This run uses the IHP SG13G2 PDK with a modified .lib file. The gates' delay, capacitance and power values were changed, so the results differ from those of the original IHP SG13G2. The other PDK files (.lef, .gds, wire RC) are unchanged.

==> src/rtl/piso_serializer_if.sv <==
// Parallel-in / serial-out handshake bundle: word input side plus serial output side.
// The master drives din/din_valid; the slave (serializer) drives everything else.
interface piso_serializer_if #(
  parameter int WIDTH = 8
) ();

  logic [WIDTH-1:0] din;
  logic             din_valid;
  logic             din_ready;
  logic             sout;
  logic             sout_valid;
  logic             sout_last;
  logic             busy;

  modport master (
    output din,
    output din_valid,
    input  din_ready,
    input  sout,
    input  sout_valid,
    input  sout_last,
    input  busy
  );

  modport slave (
    input  din,
    input  din_valid,
    output din_ready,
    output sout,
    output sout_valid,
    output sout_last,
    output busy
  );

endinterface

==> src/rtl/piso_serializer.sv <==
// MSB-first word serializer: MSB on sout one cycle after the accepting edge, WIDTH bits per word.
// Backpressure: din_ready only in IDLE or on the last-bit cycle, which allows gapless back-to-back words.
module piso_serializer #(
  parameter int WIDTH = 8
) (
  input  logic                 clk_i,
  input  logic                 rst_i,
  piso_serializer_if.slave     bus
);

  localparam int CNT_W = $clog2(WIDTH);
  localparam logic [CNT_W-1:0] LAST_CNT = CNT_W'(WIDTH - 1);

  typedef enum logic {
    IDLE  = 1'b0,
    SHIFT = 1'b1
  } state_e;

  state_e           state_q, state_d;
  logic [WIDTH-1:0] shreg_q, shreg_d;
  logic [CNT_W-1:0] cnt_q,   cnt_d;

  logic in_shift;
  logic last_bit;
  logic ready;
  logic xfer;

  assign in_shift = (state_q == SHIFT);
  assign last_bit = in_shift && (cnt_q == LAST_CNT);
  assign ready    = !in_shift || last_bit;
  assign xfer     = bus.din_valid && ready;

  assign bus.din_ready  = ready;
  assign bus.sout       = in_shift && shreg_q[WIDTH-1];
  assign bus.sout_valid = in_shift;
  assign bus.sout_last  = last_bit;
  assign bus.busy       = in_shift;

  always_comb begin
    state_d = state_q;
    shreg_d = shreg_q;
    cnt_d   = cnt_q;
    unique case (state_q)
      IDLE: begin
        if (xfer) begin
          state_d = SHIFT;
          shreg_d = bus.din;
          cnt_d   = '0;
        end
      end
      SHIFT: begin
        if (last_bit) begin
          // A word accepted on the last bit reloads in place, so no gap cycle appears.
          if (xfer) begin
            shreg_d = bus.din;
            cnt_d   = '0;
          end else begin
            state_d = IDLE;
            shreg_d = '0;
            cnt_d   = '0;
          end
        end else begin
          shreg_d = {shreg_q[WIDTH-2:0], 1'b0};
          cnt_d   = cnt_q + CNT_W'(1);
        end
      end
      default: begin
        state_d = IDLE;
        shreg_d = '0;
        cnt_d   = '0;
      end
    endcase
  end

  always_ff @(posedge clk_i) begin
    if (rst_i) begin
      state_q <= IDLE;
      shreg_q <= '0;
      cnt_q   <= '0;
    end else begin
      state_q <= state_d;
      shreg_q <= shreg_d;
      cnt_q   <= cnt_d;
    end
  end

  always_ff @(posedge clk_i) begin
    if (!rst_i) begin
      assert (cnt_q <= LAST_CNT)
        else $error("bit counter beyond last bit position");
    end
  end

endmodule
==> src/flat_wrapper.sv <==
// flat-port wrapper written by rule: the top's interface ports become plain ports
module piso_serializer_flat 
#(
  parameter int WIDTH = 8
)
  (clk_i, rst_i, bus_din, bus_din_valid, bus_din_ready, bus_sout, bus_sout_valid, bus_sout_last, bus_busy);
  piso_serializer_if #(.WIDTH(WIDTH)) bus_i ();
  input  logic clk_i;
  input  logic rst_i;
  input wire logic [$bits(bus_i.din)-1:0] bus_din;
  input wire logic [$bits(bus_i.din_valid)-1:0] bus_din_valid;
  output wire logic [$bits(bus_i.din_ready)-1:0] bus_din_ready;
  output wire logic [$bits(bus_i.sout)-1:0] bus_sout;
  output wire logic [$bits(bus_i.sout_valid)-1:0] bus_sout_valid;
  output wire logic [$bits(bus_i.sout_last)-1:0] bus_sout_last;
  output wire logic [$bits(bus_i.busy)-1:0] bus_busy;
  assign bus_i.din = bus_din;
  assign bus_i.din_valid = bus_din_valid;
  assign bus_din_ready = bus_i.din_ready;
  assign bus_sout = bus_i.sout;
  assign bus_sout_valid = bus_i.sout_valid;
  assign bus_sout_last = bus_i.sout_last;
  assign bus_busy = bus_i.busy;
  piso_serializer #(.WIDTH(WIDTH)) u_core (.clk_i(clk_i), .rst_i(rst_i), .bus(bus_i));
endmodule
==> config.mk <==
export PLATFORM = ihp-sg13g2
export DESIGN_NAME = piso_serializer_flat
export DESIGN_NICKNAME = d
export VERILOG_FILES = /design/src/rtl/piso_serializer_if.sv /design/src/rtl/piso_serializer.sv /design/src/flat_wrapper.sv
export SDC_FILE = /design/constraint.sdc
export NUM_CORES = 1
export LEC_CHECK = 0
export BUFFER_PORTS_ARGS = -buffer_cell sg13g2_buf_2
export CAP_MARGIN = 20
export CORE_AREA = 22 22 85 88
export CTS_CLUSTER_DIAMETER = 40
export DETAILED_ROUTE_END_ITERATION = 10
export DIE_AREA = 0 0 107 110
export LIB_FILES = /design/modified/sg13g2_stdcell_typ_1p20V_25C.lib
export SLEW_MARGIN = 20
export SYNTH_ARGS = -nofsm -noshare
export SYNTH_HDL_FRONTEND = slang
export SYNTH_SLANG_ARGS = --single-unit
==> constraint.sdc <==
create_clock -name clk_i -period 0.8 [get_ports clk_i]
set_input_delay 0.12 -clock clk_i [delete_from_list [all_inputs] [get_ports clk_i]]
set_output_delay 0.12 -clock clk_i [all_outputs]
set_load 0.01 [all_outputs]
==> ihp-sg13g2_excerpts/config.mk <==
# From ihp-sg13g2/config.mk (excerpt)
# The design's config.mk overrides what is set with ?=.
export DONT_USE_CELLS += \
sg13g2_lgcp_1 \
sg13g2_sighold \
sg13g2_slgcp_1 \
sg13g2_dfrbp_2
export MIN_ROUTING_LAYER    ?= Metal2
export MAX_ROUTING_LAYER    ?= Metal5
==> ihp-sg13g2_excerpts/tech.lef <==
# From ihp-sg13g2/lef/sg13g2_tech.lef (excerpt)
LAYER Metal1
  TYPE ROUTING ;
  DIRECTION HORIZONTAL ;
  PITCH 0.42 ;
  WIDTH 0.16 ;
END Metal1
LAYER Metal2
  TYPE ROUTING ;
  DIRECTION VERTICAL ;
  PITCH 0.48 ;
  WIDTH 0.20 ;
END Metal2
LAYER Metal3
  TYPE ROUTING ;
  DIRECTION HORIZONTAL ;
  PITCH 0.42 ;
  WIDTH 0.20 ;
END Metal3
LAYER Metal4
  TYPE ROUTING ;
  DIRECTION VERTICAL ;
  PITCH 0.48 ;
  WIDTH 0.20 ;
END Metal4
LAYER Metal5
  TYPE ROUTING ;
  DIRECTION HORIZONTAL ;
  PITCH 0.42 ;
  WIDTH 0.20 ;
END Metal5
# From ihp-sg13g2/lef/sg13g2_stdcell.lef (excerpt)
SITE CoreSite
  CLASS CORE ;
  SIZE 0.48 BY 3.78 ;
END CoreSite
==> ihp-sg13g2_excerpts/setRC.tcl <==
# From ihp-sg13g2/setRC.tcl (excerpt)
# kohm/um and pF/um, for estimates until the routed wires are extracted.
set_layer_rc -layer Metal2 -resistance 2.53519E-03 -capacitance 1.69121E-04
set_layer_rc -layer Metal3 -resistance 1.54329E-03 -capacitance 1.82832E-04
set_layer_rc -layer Metal4 -resistance 6.31424E-04 -capacitance 1.66454E-04
set_layer_rc -layer Metal5 -resistance 6.84051E-04 -capacitance 8.57431E-05
set_wire_rc -signal -resistance 2.07259E-03 -capacitance 1.73072E-04
set_wire_rc -clock -resistance 2.48603E-03 -capacitance 1.44812E-04
==> ihp-sg13g2_excerpts/modified/cells.lib <==
/* modified .lib (not the original values) */
/* Excerpt of the modified library that the flow read. It holds, for a selection of cell families,
   the type with the most total area after synthesis of the first run. Some cells of the worst setup
   path after layout of the first run are included. Delay tables are given for some arcs of that
   path, cut to the rows and columns near its slews and loads. Further tables are examples, with
   their first few index points only. Everything else is left out. */
/* /design/modified/sg13g2_stdcell_typ_1p20V_25C.lib (modified) */
library (sg13g2_stdcell_typ_1p20V_25C) {
  delay_model : table_lookup;
  capacitive_load_unit (1,pf);
  leakage_power_unit : "1pW";
  time_unit : "1ns";
  voltage_unit : "1V";
  input_threshold_pct_fall : 50;
  input_threshold_pct_rise : 50;
  nom_voltage : 1.2;
  output_threshold_pct_fall : 50;
  output_threshold_pct_rise : 50;
  slew_lower_threshold_pct_fall : 20;
  slew_lower_threshold_pct_rise : 20;
  slew_upper_threshold_pct_fall : 80;
  slew_upper_threshold_pct_rise : 80;
  power_lut_template (POWER_7x7ds1) {
    variable_1 : input_transition_time;
    variable_2 : total_output_net_capacitance;
  }
  lu_table_template (TIMING_DELAY_7x7ds1) {
    variable_1 : input_net_transition;
    variable_2 : total_output_net_capacitance;
  }
  power_lut_template (passive_POWER_7x1ds1) {
    variable_1 : input_transition_time;
  }
  cell (sg13g2_a22oi_1) {
    area : 10.8486;
    cell_leakage_power : 224.961;
    pin (Y) {
      direction : "output";
      function : "!((A1*A2)+(B1*B2))";
      max_capacitance : 0.3;
      timing () {
        related_pin : "A1";
        timing_sense : negative_unate;
        timing_type : combinational;
        cell_rise (TIMING_DELAY_7x7ds1) {
          index_1 ("0.0186, 0.0966");
          index_2 ("0.001, 0.0234");
          values ( \
            "0.037312, 0.128029", \
            "0.0565993, 0.151011" \
          );
        }
      }
    }
    pin (A1) {
      direction : "input";
      capacitance : 0.00366226;
    }
    pin (A2) {
      direction : "input";
      capacitance : 0.00365291;
    }
    pin (B1) {
      direction : "input";
      capacitance : 0.00358469;
    }
    pin (B2) {
      direction : "input";
      capacitance : 0.00355816;
    }
  }
  cell (sg13g2_and4_1) {
    area : 14.5152;
    cell_leakage_power : 179.253;
    pin (X) {
      direction : "output";
      function : "(A*B*C*D)";
      max_capacitance : 0.3;
      timing () {
        related_pin : "A";
        timing_sense : positive_unate;
        timing_type : combinational;
        cell_rise (TIMING_DELAY_7x7ds1) {
          index_1 ("0.0186, 0.0966, 0.174");
          index_2 ("0.001, 0.0234");
          values ( \
            "0.0807859, 0.139621", \
            "0.102141, 0.161463", \
            "0.119582, 0.179555" \
          );
        }
      }
    }
    pin (A) {
      direction : "input";
      capacitance : 0.00279633;
    }
    pin (B) {
      direction : "input";
      capacitance : 0.00294503;
    }
    pin (C) {
      direction : "input";
      capacitance : 0.0029396;
    }
    pin (D) {
      direction : "input";
      capacitance : 0.002949;
    }
  }
  cell (sg13g2_buf_2) {
    area : 9.072;
    pin (X) {
      direction : "output";
      function : "A";
      max_capacitance : 0.6;
      timing () {
        related_pin : "A";
        timing_sense : positive_unate;
        timing_type : combinational;
        cell_rise (TIMING_DELAY_7x7ds1) {
          index_1 ("0.0186, 0.0966");
          index_2 ("0.001, 0.0468, 0.078");
          values ( \
            "0.0437333, 0.0984376, 0.132574", \
            "0.0729366, 0.128484, 0.162583" \
          );
        }
      }
    }
    pin (A) {
      direction : "input";
      capacitance : 0.00332646;
    }
  }
  cell (sg13g2_buf_8) {
    area : 23.5872;
    cell_leakage_power : 1066.74;
    pin (X) {
      direction : "output";
      function : "A";
      max_capacitance : 2.4;
    }
    pin (A) {
      direction : "input";
      capacitance : 0.0108785;
    }
  }
  cell (sg13g2_dfrbpq_1) {
    area : 48.9888;
    cell_leakage_power : 541.147;
    pin (Q) {
      direction : "output";
      function : "IQ";
      max_capacitance : 0.3;
      timing () {
        related_pin : "CLK";
        timing_sense : non_unate;
        timing_type : rising_edge;
        cell_rise (TIMING_DELAY_7x7ds1) {
          index_1 ("0.0186, 0.0966, 0.174");
          index_2 ("0.0234, 0.039");
          values ( \
            "0.137365, 0.164221", \
            "0.161015, 0.187943", \
            "0.176855, 0.203776" \
          );
        }
      }
    }
    pin (CLK) {
      direction : "input";
      capacitance : 0.00290816;
      internal_power () {
        rise_power (passive_POWER_7x1ds1) {
          index_1 ("0.0186, 0.0966");
          values ( \
            "0.0142504, 0.013752" \
          );
        }
      }
    }
    pin (D) {
      direction : "input";
      capacitance : 0.0014906;
    }
    pin (RESET_B) {
      direction : "input";
      capacitance : 0.00534099;
    }
    ff (IQ,IQN) {
      clear : "RESET_B'";
      clocked_on : "CLK";
      next_state : "D";
    }
  }
  cell (sg13g2_inv_1) {
    area : 5.4432;
    cell_leakage_power : 78.124;
    pin (Y) {
      direction : "output";
      function : "!(A)";
      max_capacitance : 0.3;
      timing () {
        related_pin : "A";
        timing_sense : negative_unate;
        timing_type : combinational;
        cell_rise (TIMING_DELAY_7x7ds1) {
          index_1 ("0.0186, 0.0966, 0.174");
          index_2 ("0.001, 0.0234, 0.039");
          values ( \
            "0.0111049, 0.0458443, 0.069194", \
            "0.02151, 0.0687847, 0.0930647", \
            "0.026708, 0.0869562, 0.114068" \
          );
        }
      }
    }
    pin (A) {
      direction : "input";
      capacitance : 0.00272408;
    }
  }
  cell (sg13g2_mux2_1) {
    area : 18.144;
    cell_leakage_power : 310.387;
    pin (X) {
      direction : "output";
      function : "(!S*A0)+(S*A1)";
      max_capacitance : 0.3;
      timing () {
        related_pin : "A0";
        timing_sense : positive_unate;
        timing_type : combinational;
        cell_rise (TIMING_DELAY_7x7ds1) {
          index_1 ("0.0186, 0.0966");
          index_2 ("0.001, 0.0234");
          values ( \
            "0.0412141, 0.0780547", \
            "0.0597405, 0.0967547" \
          );
        }
      }
    }
    pin (A0) {
      direction : "input";
      capacitance : 0.00272494;
    }
    pin (A1) {
      direction : "input";
      capacitance : 0.00282692;
    }
    pin (S) {
      direction : "input";
      capacitance : 0.0049493;
    }
  }
  cell (sg13g2_nand4_1) {
    area : 10.8864;
    cell_leakage_power : 137.358;
    pin (Y) {
      direction : "output";
      function : "!(A*B*C*D)";
      max_capacitance : 0.3;
      timing () {
        related_pin : "D";
        timing_sense : negative_unate;
        timing_type : combinational;
        cell_fall (TIMING_DELAY_7x7ds1) {
          index_1 ("0.0186, 0.0966");
          index_2 ("0.001, 0.0234");
          values ( \
            "0.066365, 0.208712", \
            "0.0870352, 0.231988" \
          );
        }
      }
      internal_power () {
        related_pin : "D";
        rise_power (POWER_7x7ds1) {
          index_1 ("0.0186, 0.0966");
          index_2 ("0.001, 0.0234, 0.039");
          values ( \
            "0.00334916, 0.00329536, 0.00329152", \
            "0.00305901, 0.00317598, 0.0031028" \
          );
        }
      }
    }
    pin (A) {
      direction : "input";
      capacitance : 0.00350266;
    }
    pin (B) {
      direction : "input";
      capacitance : 0.00367261;
    }
    pin (C) {
      direction : "input";
      capacitance : 0.00369547;
    }
    pin (D) {
      direction : "input";
      capacitance : 0.00365919;
    }
  }
  cell (sg13g2_nor2b_1) {
    area : 9.072;
    cell_leakage_power : 162.823;
    pin (Y) {
      direction : "output";
      function : "!(A+!B_N)";
      max_capacitance : 0.3;
      timing () {
        related_pin : "A";
        timing_sense : negative_unate;
        timing_type : combinational;
        cell_rise (TIMING_DELAY_7x7ds1) {
          index_1 ("0.0186, 0.0966, 0.174");
          index_2 ("0.001, 0.0234");
          values ( \
            "0.0180142, 0.0857249", \
            "0.0297096, 0.103714", \
            "0.0360143, 0.120769" \
          );
        }
      }
    }
    pin (A) {
      direction : "input";
      capacitance : 0.00301118;
    }
    pin (B_N) {
      direction : "input";
      capacitance : 0.00233391;
    }
  }
  cell (sg13g2_o21ai_1) {
    area : 9.072;
    cell_leakage_power : 154.501;
    pin (Y) {
      direction : "output";
      function : "!((A1+A2)*B1)";
      max_capacitance : 0.3;
      timing () {
        related_pin : "A1";
        timing_sense : negative_unate;
        timing_type : combinational;
        cell_rise (TIMING_DELAY_7x7ds1) {
          index_1 ("0.0186, 0.0966");
          index_2 ("0.001, 0.0234");
          values ( \
            "0.0528048, 0.176665", \
            "0.0753252, 0.202265" \
          );
        }
      }
      internal_power () {
        related_pin : "B1";
        rise_power (POWER_7x7ds1) {
          index_1 ("0.0186, 0.0966");
          index_2 ("0.001, 0.0234");
          values ( \
            "0.00200232, 0.00260952", \
            "0.00182099, 0.00233046" \
          );
        }
      }
    }
    pin (A1) {
      direction : "input";
      capacitance : 0.00333783;
    }
    pin (A2) {
      direction : "input";
      capacitance : 0.00330719;
    }
    pin (B1) {
      direction : "input";
      capacitance : 0.00317753;
    }
  }
  cell (sg13g2_tiehi) {
    area : 7.2576;
    cell_leakage_power : 75.4859;
    pin (L_HI) {
      direction : "output";
      function : "1";
    }
  }
}
The following results are with the modified .lib, not the original.
## Word-level counts from Yosys, hierarchy flattened

Index checks and enable logic that the tools add are counted.

| cells by class | value |
|---|---|
| add/sub/neg operators | 1 |
| equal/unequal tests | 2 |
| muxes and demuxes | 10 |
| bitwise logic cells | 1 |
| reductions and logical operators | 5 |

Operator list:

| operator | count |
|---|---|
| two-way mux 8 bit | 3 |
| one-hot mux 8 bit (2 select lines) | 1 |
| two-way mux 3 bit | 2 |
| one-hot mux 3 bit (2 select lines) | 1 |
| adder 3 x 1 -> 3 bit, second input constant | 1 |
| equality test 3 bit, second input constant | 1 |
| logical AND 1 bit | 3 |
| two-way mux 1 bit | 2 |
| inequality test 2 x 1 -> 1 bit, second input constant | 1 |
| one-hot mux 1 bit (2 select lines) | 1 |
| zero test 1 bit | 1 |
| logical OR 1 bit | 1 |
| NOT 1 bit | 1 |

| storage, ports and cells | value |
|---|---|
| register bits after elaboration | 12 |
| input port bits | 11 |
| word-level logic and storage cells | 22 |

## Longest topological paths before layout

Gate-level depths: netlist of the first run.

| depth | value |
|---|---|
| depth in word-level cells | 7 |
| mapped depth | 4 |
| depth with buffers taken out | 3 |

## Worst setup path before layout of the first run

Ideal clock, no wire load.

| path | value |
|---|---|
| kind | register to register |
| start | register u_core.state_q, in the netlist u_core.bus.busy |
| end | register u_core.shreg_q[1] |
| library setup time | 0.075 ns |
| arrival | 0.430 ns |
| required time | 0.725 ns |
| setup slack | 0.295 ns |
| stages on the path, launching flop included | 4 |
| path buffers | 0 |
| clock period less this slack | 0.505 ns |
| cell sequence | dfrbpq_1 nand2b_1 nand4_1 a22oi_1 |

| on the way | value |
|---|---|
| longest elaborated chain between the ends | 6 |
| elaborated cells on any way between the ends | 9 |
| those cells by class | eq/ne (1); mux (3); bitwise (1); reduce/logical (4) |

RTL lines:

| what | RTL line | source |
|---|---|---|
| start, declared | piso_serializer.sv:19 | `state_e state_q, state_d;` |
| start signal, assigned | piso_serializer.sv:81 | `state_q <= state_d;` |
| zero test 1 bit / logical AND 1 bit (equally long branches) | piso_serializer.sv:30, piso_serializer.sv:29 |  |
| logical OR 1 bit | piso_serializer.sv:30 | `assign ready = !in_shift \|\| last_bit;` |
| logical AND 1 bit | piso_serializer.sv:31 | `assign xfer = bus.din_valid && ready;` |
| two-way mux 8 bit | piso_serializer.sv:54 | `if (xfer) begin` |
| two-way mux 8 bit | piso_serializer.sv:52 | `if (last_bit) begin` |
| one-hot mux 8 bit (2 select lines) | piso_serializer.sv:43 | `unique case (state_q)` |
| end signal, assigned | piso_serializer.sv:82 | `shreg_q <= shreg_d;` |
| end, declared | piso_serializer.sv:20 | `logic [WIDTH-1:0] shreg_q, shreg_d;` |

Several ways; a longest one is shown, not always the timed one.
A chain may end at the register's enable or synchronous reset.

## Worst setup path in the final report of the first run

| path | value |
|---|---|
| start | register u_core.state_q, in the netlist u_core.bus.busy |
| end | output bus_sout_last |

| on the way | value |
|---|---|
| longest elaborated chain between the ends | 1 |

RTL lines:

| what | RTL line | source |
|---|---|---|
| logical AND 1 bit | piso_serializer.sv:29 | `assign last_bit = in_shift && (cnt_q == LAST_CNT);` |
| end, declared | flat_wrapper.sv:15 | `output wire logic [$bits(bus_i.sout_last)-1:0] bus_sout_last;` |

No other way between the ends.

## Use of the excerpt's cells after synthesis of the first run

Cells by type:

| library cell | count | area (sq um) |
|---|---|---|
| dfrbpq_1 | 12 | 587.9 |
| nand4_1 | 9 | 98.0 |
| o21ai_1 | 9 | 81.6 |
| a22oi_1 | 7 | 75.9 |
| nor2b_1 | 8 | 72.6 |
| inv_1 | 11 | 59.9 |
| buf_8 | 1 | 23.6 |
| buf_2 | 2 | 18.1 |
| mux2_1 | 1 | 18.1 |
| and4_1 | 1 | 14.5 |
| tiehi | 1 | 7.3 |
| types not in the excerpt (9) | 25 | 221.4 |
| total | 87 | 1278.9 |

## Slew, load and delay along the final worst setup path of the first run

With extracted wires. A load is pins plus wire; the timer also models wire resistance, so a delay can differ from the table's value at that load.

| start of the path | value |
|---|---|
| kind | register to output |
| clock arrival at the launching flip-flop | 0.1265 ns |

Arcs:

| library cell | timing arc | transitions | input wire delay (ns) | slew at the input (ns) | fanout | output load (pF) | cell delay (ns) | output arrival (ns) |
|---|---|---|---|---|---|---|---|---|
| dfrbpq_1 | CLK->Q | rise->rise | 0.0000 | 0.0504 | 8 | 0.0320 | 0.1617 | 0.2882 |
| nand4_1 | D->Y | rise->fall | 0.0004 | 0.0840 | 1 | 0.0032 | 0.0980 | 0.3866 |
| buf_1 | A->X | fall->fall | 0.0000 | 0.0646 | 8 | 0.0379 | 0.1250 | 0.5116 |
| inv_1 | A->Y | fall->rise | 0.0004 | 0.0956 | 1 | 0.0042 | 0.0281 | 0.5401 |
| buf_2 | A->X | rise->rise | 0.0000 | 0.0214 | 1 | 0.0132 | 0.0593 | 0.5994 |

| end of the path | value |
|---|---|
| arrival | 0.5996 ns |
| required time | 0.6800 ns |
| setup slack | 0.0804 ns |

The following results are with the modified .lib, not the original.
==> flow_metrics.env, run 1 <==
export IMPL_portBuffers=15
export IMPL_clkPwrFrac_pct=12.5
export IMPL_combPwrFrac_pct=11.2
export IMPL_grt_pass1_vias=748
export IMPL_drv_fanout=0
export IMPL_timing_slew_headroom_pct=93.72
export IMPL_drive_gt1_share_pct=15.25
export IMPL_setup_slack_ns=0.08043
export IMPL_slowest_stage="dfrbpq_1"
export IMPL_cts_buffers=3
export IMPL_num_vias=679
export IMPL_skew_ns=0.003042
export IMPL_slew_violations=0
export IMPL_yosys_area_top_type_share_pct=45.97
export IMPL_worstPathRequired_ns=0.68
export IMPL_power_internal_mw=1.258
export IMPL_ys_top_cells_by_area="dfrbpq_1, nand4_1, o21ai_1"
export IMPL_grt_max_degree=9
export IMPL_fin_total_pwr_mw=1.488
export IMPL_endpoint_kind="primary output"
export IMPL_drtPass1Iterations=3
export IMPL_core_mm2=0.004041
export IMPL_finalNetCount=131
export IMPL_routed_wl_um=2435
export IMPL_cap_violations=0
export IMPL_drc=0
export IMPL_path_class="flip-flop to primary output"
export IMPL_rsz0062_at_grt="false"
export IMPL_path_clk_slew_ns=0.05
export IMPL_syn_inst=87
export IMPL_tap_cells=0
export IMPL_finalWeightedCongestion=0.4861
export IMPL_ant_nets=0
export IMPL_h_tree_depth=1
export IMPL_synth_avg_cell_area_um2=14.70
export IMPL_netlist_area_mm2=0.001279
export IMPL_cts_resized_gates=0
export IMPL_ys_warn_count=1
export IMPL_pre_cts_ws_ns=0.1934
export IMPL_synth_most_common_cell="dfrbpq_1"
export IMPL_clkLatencyLatePin_ns=0.13
export IMPL_status="complete, no violations"
export IMPL_holdBufCountCts=0
export IMPL_hold_path_class="primary input to flip-flop"
export IMPL_die_width_um=107
export IMPL_fin_crit_ns=0.7196
export IMPL_start_util_pct=31.66
export IMPL_routedWlPerCell_um=20.64
export IMPL_path_cells="nand4_1 > buf_1 > inv_1 > buf_2"
export IMPL_synth_main_ff_cell="dfrbpq_1"
export IMPL_die_y_um=110
export IMPL_ys_seq_area_share_pct=45.97
export IMPL_hold_viol_final=0
export IMPL_max_clock_freq_mhz=1390
export IMPL_cpPeakStageDelay_ns=0.16
export IMPL_worstMarginPinSlew_ns=0.1575
export IMPL_place_hpwl_um=1856
export IMPL_syn2layout_area_growth_pct=18.58
export IMPL_core_rowCount=17
export IMPL_fin_crit_sh_pct=89.95
export IMPL_ios=16
export IMPL_crit_fanout=8
export IMPL_dr_first_iter_drc_count=25
export IMPL_crit_arrival_ns=0.60
export IMPL_grt_remaining_overflow=0
export IMPL_synth_cell_types=20
export IMPL_setup_violations=0
export IMPL_finalSetupTns_ns=0
export IMPL_power_frac_seq_pct=76.3
export IMPL_postLayoutCellArea_mm2=0.001517
export IMPL_grt_pass1_wl_um=4068
export IMPL_leakage_nw=209.6
export IMPL_yosysTopAreaCell="dfrbpq_1"
export IMPL_cts_tree="done"
export IMPL_placed_cell_area_mm2=0.001490
export IMPL_clockBufferDepth=2
export IMPL_dp_cells=115
export IMPL_cp_start_kind="flip-flop"
export IMPL_cts_root_buf="buf_2"
export IMPL_routed_via_density=5.754
export IMPL_antenna_found_initial=0
export IMPL_antenna_diode_count=0
export IMPL_synth_commonest_cells="dfrbpq_1, inv_1, nand4_1, o21ai_1"
export IMPL_p_per_area_mw_per_mm2=980.8
export IMPL_p_sw_share_pct=15.40
export IMPL_net_switching_power_uw=229.1
export IMPL_ys_ff_latch=12
export IMPL_stdcell_count=118
export IMPL_peakVddDrop_mv=6.274
export IMPL_grt_util_all_layers_pct=3.109
export IMPL_postCtsSetupBuffers=0
export IMPL_cts_sinks=12
export IMPL_die_area_mm2=0.01177
placed cells by master, fill, tap and decap left out:
master,instances
buf_2,18
nor3_1,1
tiehi,12
and2_1,1
nand2b_1,8
nand2_1,2
nor2b_1,8
nor2_1,3
mux2_1,1
a21oi_1,6
nand3b_1,1
inv_1,11
nand4_1,9
dfrbpq_1,12
a21o_1,1
and4_1,1
a22oi_1,7
buf_1,7
o21ai_1,9
state kept, by name (all words and copies together), names as in the netlist:
register         flops
u_core.cnt_q         3
u_core.shreg_q       8
u_core.bus.busy      1
cell type report:
| type | count | area [um2] |
|---|---|---|
| Tie cell | 12 | 87.09 |
| Fill cell | 272 | 2524 |
| Sequential cell | 12 | 587.9 |
| Timing Repair Buffer | 22 | 186.9 |
| Multi-Input combinational cell | 58 | 567.9 |
| Clock buffer | 3 | 27.22 |
| Inverter | 11 | 59.88 |
final timing paths:
kind	from	endpoint	slack, ns	depth (start not counted)
setup / recovery	u_core.bus.busy	bus_sout_last	0.08	4
hold / removal	bus_din[0]	u_core.shreg_q[0]	0.13	3
setup reg to reg	u_core.bus.busy	u_core.shreg_q[1]	0.22	4
hold reg to reg	u_core.shreg_q[3]	u_core.shreg_q[3]	0.18	2
power groups by stage:
stage | registers (mW) | clock network (mW) | logic, mW
2_1_floorplan | 1.15 | 0 | 0.115
3_3_place_gp | 1.15 | 0 | 0.166
3_5_place_dp | 1.15 | 0 | 0.165
4_1_cts | 1.13 | 0.201 | 0.167
5_1_grt | 1.14 | 0.222 | 0.186
6_report | 1.14 | 0.186 | 0.166
per-layer routing:
metal / share of wire, % / global-route usage (%) / routed length, um
Metal4: 1.4 / 0 / 33
Metal3: 51 / 5.510 / 1249
Metal2: 47 / 7.067 / 1152
Metal5: 0 / 0 / 0
worst max-delay path, delay by kind of cell (launching register included):
family,cells,cell delay (ns)
buffers and inverters,3,0.21
AND/OR/NAND/NOR,1,0.10
flip-flops,1,0.16
per-stage QoR:
| step | hold WS (ns) | util (%) |
|---|---|---|
| final | 0.1348 | 37.54 |
| after global routing | 0.1295 | 37.54 |
| after CTS | 0.1279 | 37.54 |
| after detailed placement | 0.1745 | 36.87 |
| after global placement | 0.1730 | 36.87 |
| after floorplan | 0.1654 | - |
cell families (layout without fill, tap and decap cells):
family	count (synthesis)	in the layout	synth area share [%]
AND/OR/NAND/NOR	34	34	25.40
buffers and inverters	16	36	9.080
flip-flops	12	12	45.97
multiplexers	1	1	1.419
AO/OA/AOI/OAI	23	23	17.57
other	1	12	0.5675
No activity file was read; power rests on OpenSTA's default activity.
==> run 2: changes to the inputs <==
Clock period 0.8 ns to 0.9 ns, I/O delays scaled along.
The following results are with the modified .lib, not the original.
==> flow_metrics.env, run 2 (synthesis results as in run 1) <==
export IMPL_power_frac_seq_pct=76.3
export IMPL_register_area_um2=587.9
export IMPL_routed_via_density=5.675
export IMPL_r2r_end="u_core.shreg_q[1]"
export IMPL_layout_commonest_cell="buf_2"
export IMPL_top_register="u_core.shreg_q"
export IMPL_hold_viol_final=0
export IMPL_grt_util_all_layers_pct=3.028
export IMPL_reg2reg_depth=4
export IMPL_final_cell_mix="buf_2, dfrbpq_1, tiehi, inv_1"
export IMPL_num_vias=664
export IMPL_setup_slack_ns=0.1719
export IMPL_peakVddDrop_mv=7.622
export IMPL_tap_cells=0
export IMPL_postCtsSetupBuffers=0
export IMPL_drive_gt1_share_pct=15.38
export IMPL_holdBufCountCts=0
export IMPL_dr_first_iter_drc_count=60
export IMPL_cts_sinks=12
export IMPL_top_layer="Metal4"
export IMPL_slew_violations=0
export IMPL_antenna_diode_count=0
export IMPL_wl_metal3_um=1243
export IMPL_finalNetCount=130
export IMPL_hold_path_class="primary input to flip-flop"
export IMPL_clkPwrFrac_pct=12.6
export IMPL_ios=16
export IMPL_grt_pass1_wl_um=3945
export IMPL_timing_slew_headroom_pct=93.15
export IMPL_pre_cts_ws_ns=0.2869
export IMPL_critPathTopFamily="buffers and inverters"
export IMPL_path_cells="nand4_1 > buf_1 > inv_1 > buf_2"
export IMPL_place_hpwl_um=1931
export IMPL_cts_root_buf="buf_2"
export IMPL_crit_fanout=8
export IMPL_grt_pass1_vias=685
export IMPL_clkLatencyLatePin_ns=0.13
export IMPL_drtPass1Iterations=4
export IMPL_cts_resized_gates=0
export IMPL_rr_startpoint="u_core.bus.busy"
export IMPL_crit_arrival_ns=0.59
export IMPL_largest_reg_flops=8
export IMPL_r2r_slack_ns=0.31
export IMPL_fin_total_pwr_mw=1.322
export IMPL_max_clock_freq_mhz=1373
export IMPL_finalWeightedCongestion=0.4861
export IMPL_metal4_length_um=49
export IMPL_cpPeakStageDelay_ns=0.15
export IMPL_die_y_um=110
export IMPL_rsz0062_at_grt="false"
export IMPL_net_switching_power_uw=203.8
export IMPL_cts_tree="done"
export IMPL_cp_start_kind="flip-flop"
export IMPL_die_width_um=107
export IMPL_multi_input_area_um2=567.9
export IMPL_worstPathRequired_ns=0.76
export IMPL_antenna_found_initial=0
export IMPL_clockBufferDepth=2
export IMPL_h_tree_depth=1
export IMPL_core_mm2=0.004041
export IMPL_leakage_nw=208.4
export IMPL_slowest_stage="dfrbpq_1"
export IMPL_combPwrFrac_pct=11.1
export IMPL_ant_nets=0
export IMPL_routedWlPerCell_um=20.72
export IMPL_drv_fanout=0
export IMPL_cap_violations=0
export IMPL_path_class="flip-flop to primary output"
export IMPL_stdcell_count=117
export IMPL_syn2layout_area_growth_pct=18.01
export IMPL_utilization_pct=37.36
export IMPL_p_per_area_mw_per_mm2=875.7
export IMPL_power_internal_mw=1.118
export IMPL_finalSetupTns_ns=0
export IMPL_worstHoldStart="bus_din[0]"
export IMPL_cp_num_buf_inv=3
export IMPL_fillers=279
export IMPL_routed_wl_um=2424
export IMPL_setup_violations=0
export IMPL_path_clk_slew_ns=0.06
export IMPL_worstMarginPinSlew_ns=0.1718
export IMPL_status="complete, no violations"
export IMPL_portBuffers=15
export IMPL_fin_crit_ns=0.7281
export IMPL_skew_ns=0.004382
export IMPL_drc=0
export IMPL_start_util_pct=31.66
export IMPL_core_rowCount=17
export IMPL_grt_remaining_overflow=0
export IMPL_endpoint_kind="primary output"
export IMPL_die_area_mm2=0.01177
export IMPL_hold_depth=3
export IMPL_dp_cells=114
export IMPL_p_sw_share_pct=15.42
export IMPL_wl_metal2_um=1131
export IMPL_grt_max_degree=9
export IMPL_fin_crit_sh_pct=80.90
export IMPL_cts_buffers=3
export IMPL_min_to="u_core.shreg_q[0]"
run 2: routing by layer:
metal	up-vias	global-route usage, %
Metal1	357	-
Metal2	297	6.944
Metal3	10	5.318
Metal4	0	0
Metal5	-	0
run 2: final cells by class:
type / count / share of cell area [%]
tie: 12 / 5.769
clock buffer: 3 / 1.803
inverter: 11 / 3.966
timing repair buffer: 21 / 11.90
multi-input combinational: 58 / 37.62
sequential: 12 / 38.94
run 2: worst reg2reg max path: cells and delay by family, from the launching register on:
family | cells | stage delay, ns
flops | 1 | 0.14
buf+inv | 2 | 0.25
simple gates | 1 | 0.07
compound gates | 1 | 0.07
run 2: how the worst max path moves through the flow:
stage	start	endpoint	slack, ns	cells after the start
after CTS	u_core.bus.busy	bus_sout_last	0.17	4
after global routing	u_core.bus.busy	bus_sout_last	0.12	4
final	u_core.bus.busy	bus_sout_last	0.17	4
after detailed placement	bus_din_valid	u_core.shreg_q[1]	0.29	4
after global placement	bus_din_valid	u_core.shreg_q[2]	0.31	4
after floorplan	u_core.bus.busy	bus_sout_last	0.39	3
run 2: through the flow:
step / cell area [um2] / hold slack [ns]
finish: 1510 / 0.1438
global route: 1510 / 0.1366
CTS: 1510 / 0.1393
detailed placement: 1482 / 0.1767
global placement: 1482 / 0.1716
floorplan: 1359 / 0.1654
run 2: power by group through the flow:
| stage | Sequential, mW | Combinational (mW) | Clock [mW] |
|---|---|---|---|
| 2_1_floorplan | 1.02 | 0.103 | 0 |
| 3_3_place_gp | 1.02 | 0.146 | 0 |
| 3_5_place_dp | 1.02 | 0.147 | 0 |
| 4_1_cts | 1.01 | 0.147 | 0.179 |
| 5_1_grt | 1.01 | 0.164 | 0.196 |
| 6_report | 1.01 | 0.147 | 0.167 |
==> run 3: changes to the inputs <==
Settings changed: ABC_AREA set to 1.
Clock period 0.9 ns to 0.8 ns, I/O delays scaled along.
The following results are with the modified .lib, not the original.
==> flow_metrics.env, run 3 <==
export IMPL_largest_reg_flops=8
export IMPL_synth_cell_types=16
export IMPL_ys_seq_area_share_pct=42.02
export IMPL_num_vias=681
export IMPL_top_register="u_core.shreg_q"
export IMPL_r2r_slack_ns=0.21
export IMPL_postCtsSetupBuffers=0
export IMPL_synth_most_common_cell="inv_1"
export IMPL_cap_violations=0
export IMPL_netlist_area_mm2=0.001399
export IMPL_drv_fanout=0
export IMPL_slew_violations=0
export IMPL_rr_startpoint="u_core.cnt_q[0]"
export IMPL_fin_crit_sh_pct=86.02
export IMPL_cts_buffers=3
export IMPL_clockBufferDepth=2
export IMPL_crit_arrival_ns=0.57
export IMPL_hold_viol_final=0
export IMPL_final_cell_mix="inv_1, buf_2, nor3_1, nor2_1"
export IMPL_core_mm2=0.004041
export IMPL_holdBufCountCts=0
export IMPL_die_y_um=110
export IMPL_slowest_stage="dfrbpq_1"
export IMPL_grt_remaining_overflow=0
export IMPL_pre_cts_ws_ns=0.2231
export IMPL_endpoint_kind="primary output"
export IMPL_fin_total_pwr_mw=1.490
export IMPL_grt_pass1_vias=724
export IMPL_peakVddDrop_mv=3.387
export IMPL_dp_cells=137
export IMPL_routed_wl_um=2342
export IMPL_ios=16
export IMPL_cp_num_buf_inv=3
export IMPL_synth_main_ff_cell="dfrbpq_1"
export IMPL_cts_resized_gates=0
export IMPL_drc=0
export IMPL_syn2layout_area_growth_pct=17.25
export IMPL_path_clk_slew_ns=0.05
export IMPL_path_class="flip-flop to primary output"
export IMPL_ys_top_cells_by_area="dfrbpq_1, nor3_1, inv_1"
export IMPL_crit_path_end="bus_din_ready"
export IMPL_setup_slack_ns=0.1118
export IMPL_h_tree_depth=1
export IMPL_place_hpwl_um=1928
export IMPL_skew_ns=0.004748
export IMPL_ant_nets=0
export IMPL_cts_root_buf="buf_2"
export IMPL_r2r_end="u_core.shreg_q[4]"
export IMPL_tap_cells=0
export IMPL_die_width_um=107
export IMPL_critPathTopFamily="simple AND/OR/NAND/NOR gates"
export IMPL_grt_util_all_layers_pct=3.127
export IMPL_finalSetupTns_ns=0
export IMPL_stdcell_count=140
export IMPL_die_area_mm2=0.01177
export IMPL_cpPeakStageDelay_ns=0.16
export IMPL_max_clock_freq_mhz=1453
export IMPL_drive_gt1_share_pct=22.14
export IMPL_yosys_area_top_type_share_pct=42.02
export IMPL_grt_max_degree=9
export IMPL_worstMarginPinSlew_ns=0.1343
export IMPL_portBuffers=15
export IMPL_crit_fanout=8
export IMPL_fillers=279
export IMPL_synth_commonest_cells="inv_1, nor3_1, nor2_1, dfrbpq_1, a21oi_1"
export IMPL_dr_first_iter_drc_count=40
export IMPL_timing_slew_headroom_pct=94.64
export IMPL_yosysTopAreaCell="dfrbpq_1"
export IMPL_finalNetCount=153
export IMPL_cts_tree="done"
export IMPL_ys_ff_latch=12
export IMPL_routed_via_density=4.864
export IMPL_layout_commonest_cell="inv_1"
export IMPL_clkLatencyLatePin_ns=0.13
export IMPL_worstPathRequired_ns=0.68
export IMPL_worst_path_stages=5
export IMPL_syn_inst=110
export IMPL_rsz0062_at_grt="false"
export IMPL_cts_sinks=12
export IMPL_crit_start="u_core.cnt_q[0]"
export IMPL_p_per_area_mw_per_mm2=908.5
export IMPL_status="complete, no violations"
export IMPL_reg2reg_depth=7
export IMPL_cp_start_kind="flip-flop"
export IMPL_routedWlPerCell_um=16.73
export IMPL_setup_violations=0
export IMPL_start_util_pct=34.62
export IMPL_ys_warn_count=1
export IMPL_finalWeightedCongestion=0.4674
export IMPL_fin_crit_ns=0.6882
export IMPL_core_rowCount=17
export IMPL_utilization_pct=40.59
export IMPL_synth_avg_cell_area_um2=12.72
export IMPL_grt_pass1_wl_um=4089
export IMPL_drtPass1Iterations=4
export IMPL_hold_path_class="primary input to flip-flop"
export IMPL_antenna_found_initial=0
export IMPL_leakage_nw=196.4
export IMPL_path_cells="inv_4 > nor3_2 > nor2_2 > inv_1 > buf_2"
export IMPL_antenna_diode_count=0
run 3: changes by cell type after synthesis, moves of 8 or more:
cell and change:
inv_1 +17, nand2b_1 -8, nand4_1 -9, nor2_1 +12
nor3_1 +16, o21ai_1 -9
run 3: how the worst min path moves through the flow:
stage                   endpoint  slack (ns)  cells after the start       startpoint
5_1_grt        u_core.shreg_q[0]        0.10                      2            rst_i
3_5_place_dp     u_core.cnt_q[1]        0.19                      2  u_core.cnt_q[1]
6_report       u_core.shreg_q[0]        0.11                      2            rst_i
4_1_cts        u_core.shreg_q[0]        0.11                      2            rst_i
2_1_floorplan    u_core.cnt_q[1]        0.18                      2  u_core.cnt_q[1]
3_3_place_gp     u_core.cnt_q[1]        0.19                      2  u_core.cnt_q[1]
run 3: cell type report:
cell class	count	area, um2	area share, %
clock buffer	3	27.22	1.659
tie	12	87.09	5.310
multi-input combinational	63	591.5	36.06
sequential	12	587.9	35.84
timing repair buffer	20	172.4	10.51
inverter	30	174.2	10.62
run 3: worst register-to-register path, stage delays in order (launching register included):
cell	delay, ns
dfrbpq_1	0.16
inv_4	0.02
nor3_2	0.12
nor2_2	0.06
buf_1	0.08
nor3_1	0.05
nor2_1	0.03
nor2b_2	0.02
run 3: logic make-up after synthesis:
| group | share of synthesized area [%] |
|---|---|
| flops | 42.02 |
| other cells | 0.5188 |
| simple gates | 35.02 |
| buf+inv | 15.18 |
| compound gates | 7.261 |
run 3: metal layers:
metal | global-route usage, % | vias to the layer above | wire, um
Metal1 | - | 389 | -
Metal4 | 0 | 2 | 71
Metal3 | 4.395 | 19 | 894
Metal5 | 0 | - | 7
Metal2 | 8.578 | 271 | 1368
run 3: power by group:
group          internal [mW]  switching (mW)
registers               1.10          0.0132
logic                 0.0825           0.102
clock network         0.0642           0.125
run 3: through the flow:
stage / area [um2] / hold WS [ns]
5_1_grt: 1640 / 0.1039
3_3_place_gp: 1613 / 0.1866
2_1_floorplan: 1479 / 0.1777
6_report: 1640 / 0.1123
3_5_place_dp: 1613 / 0.1928
4_1_cts: 1640 / 0.1101
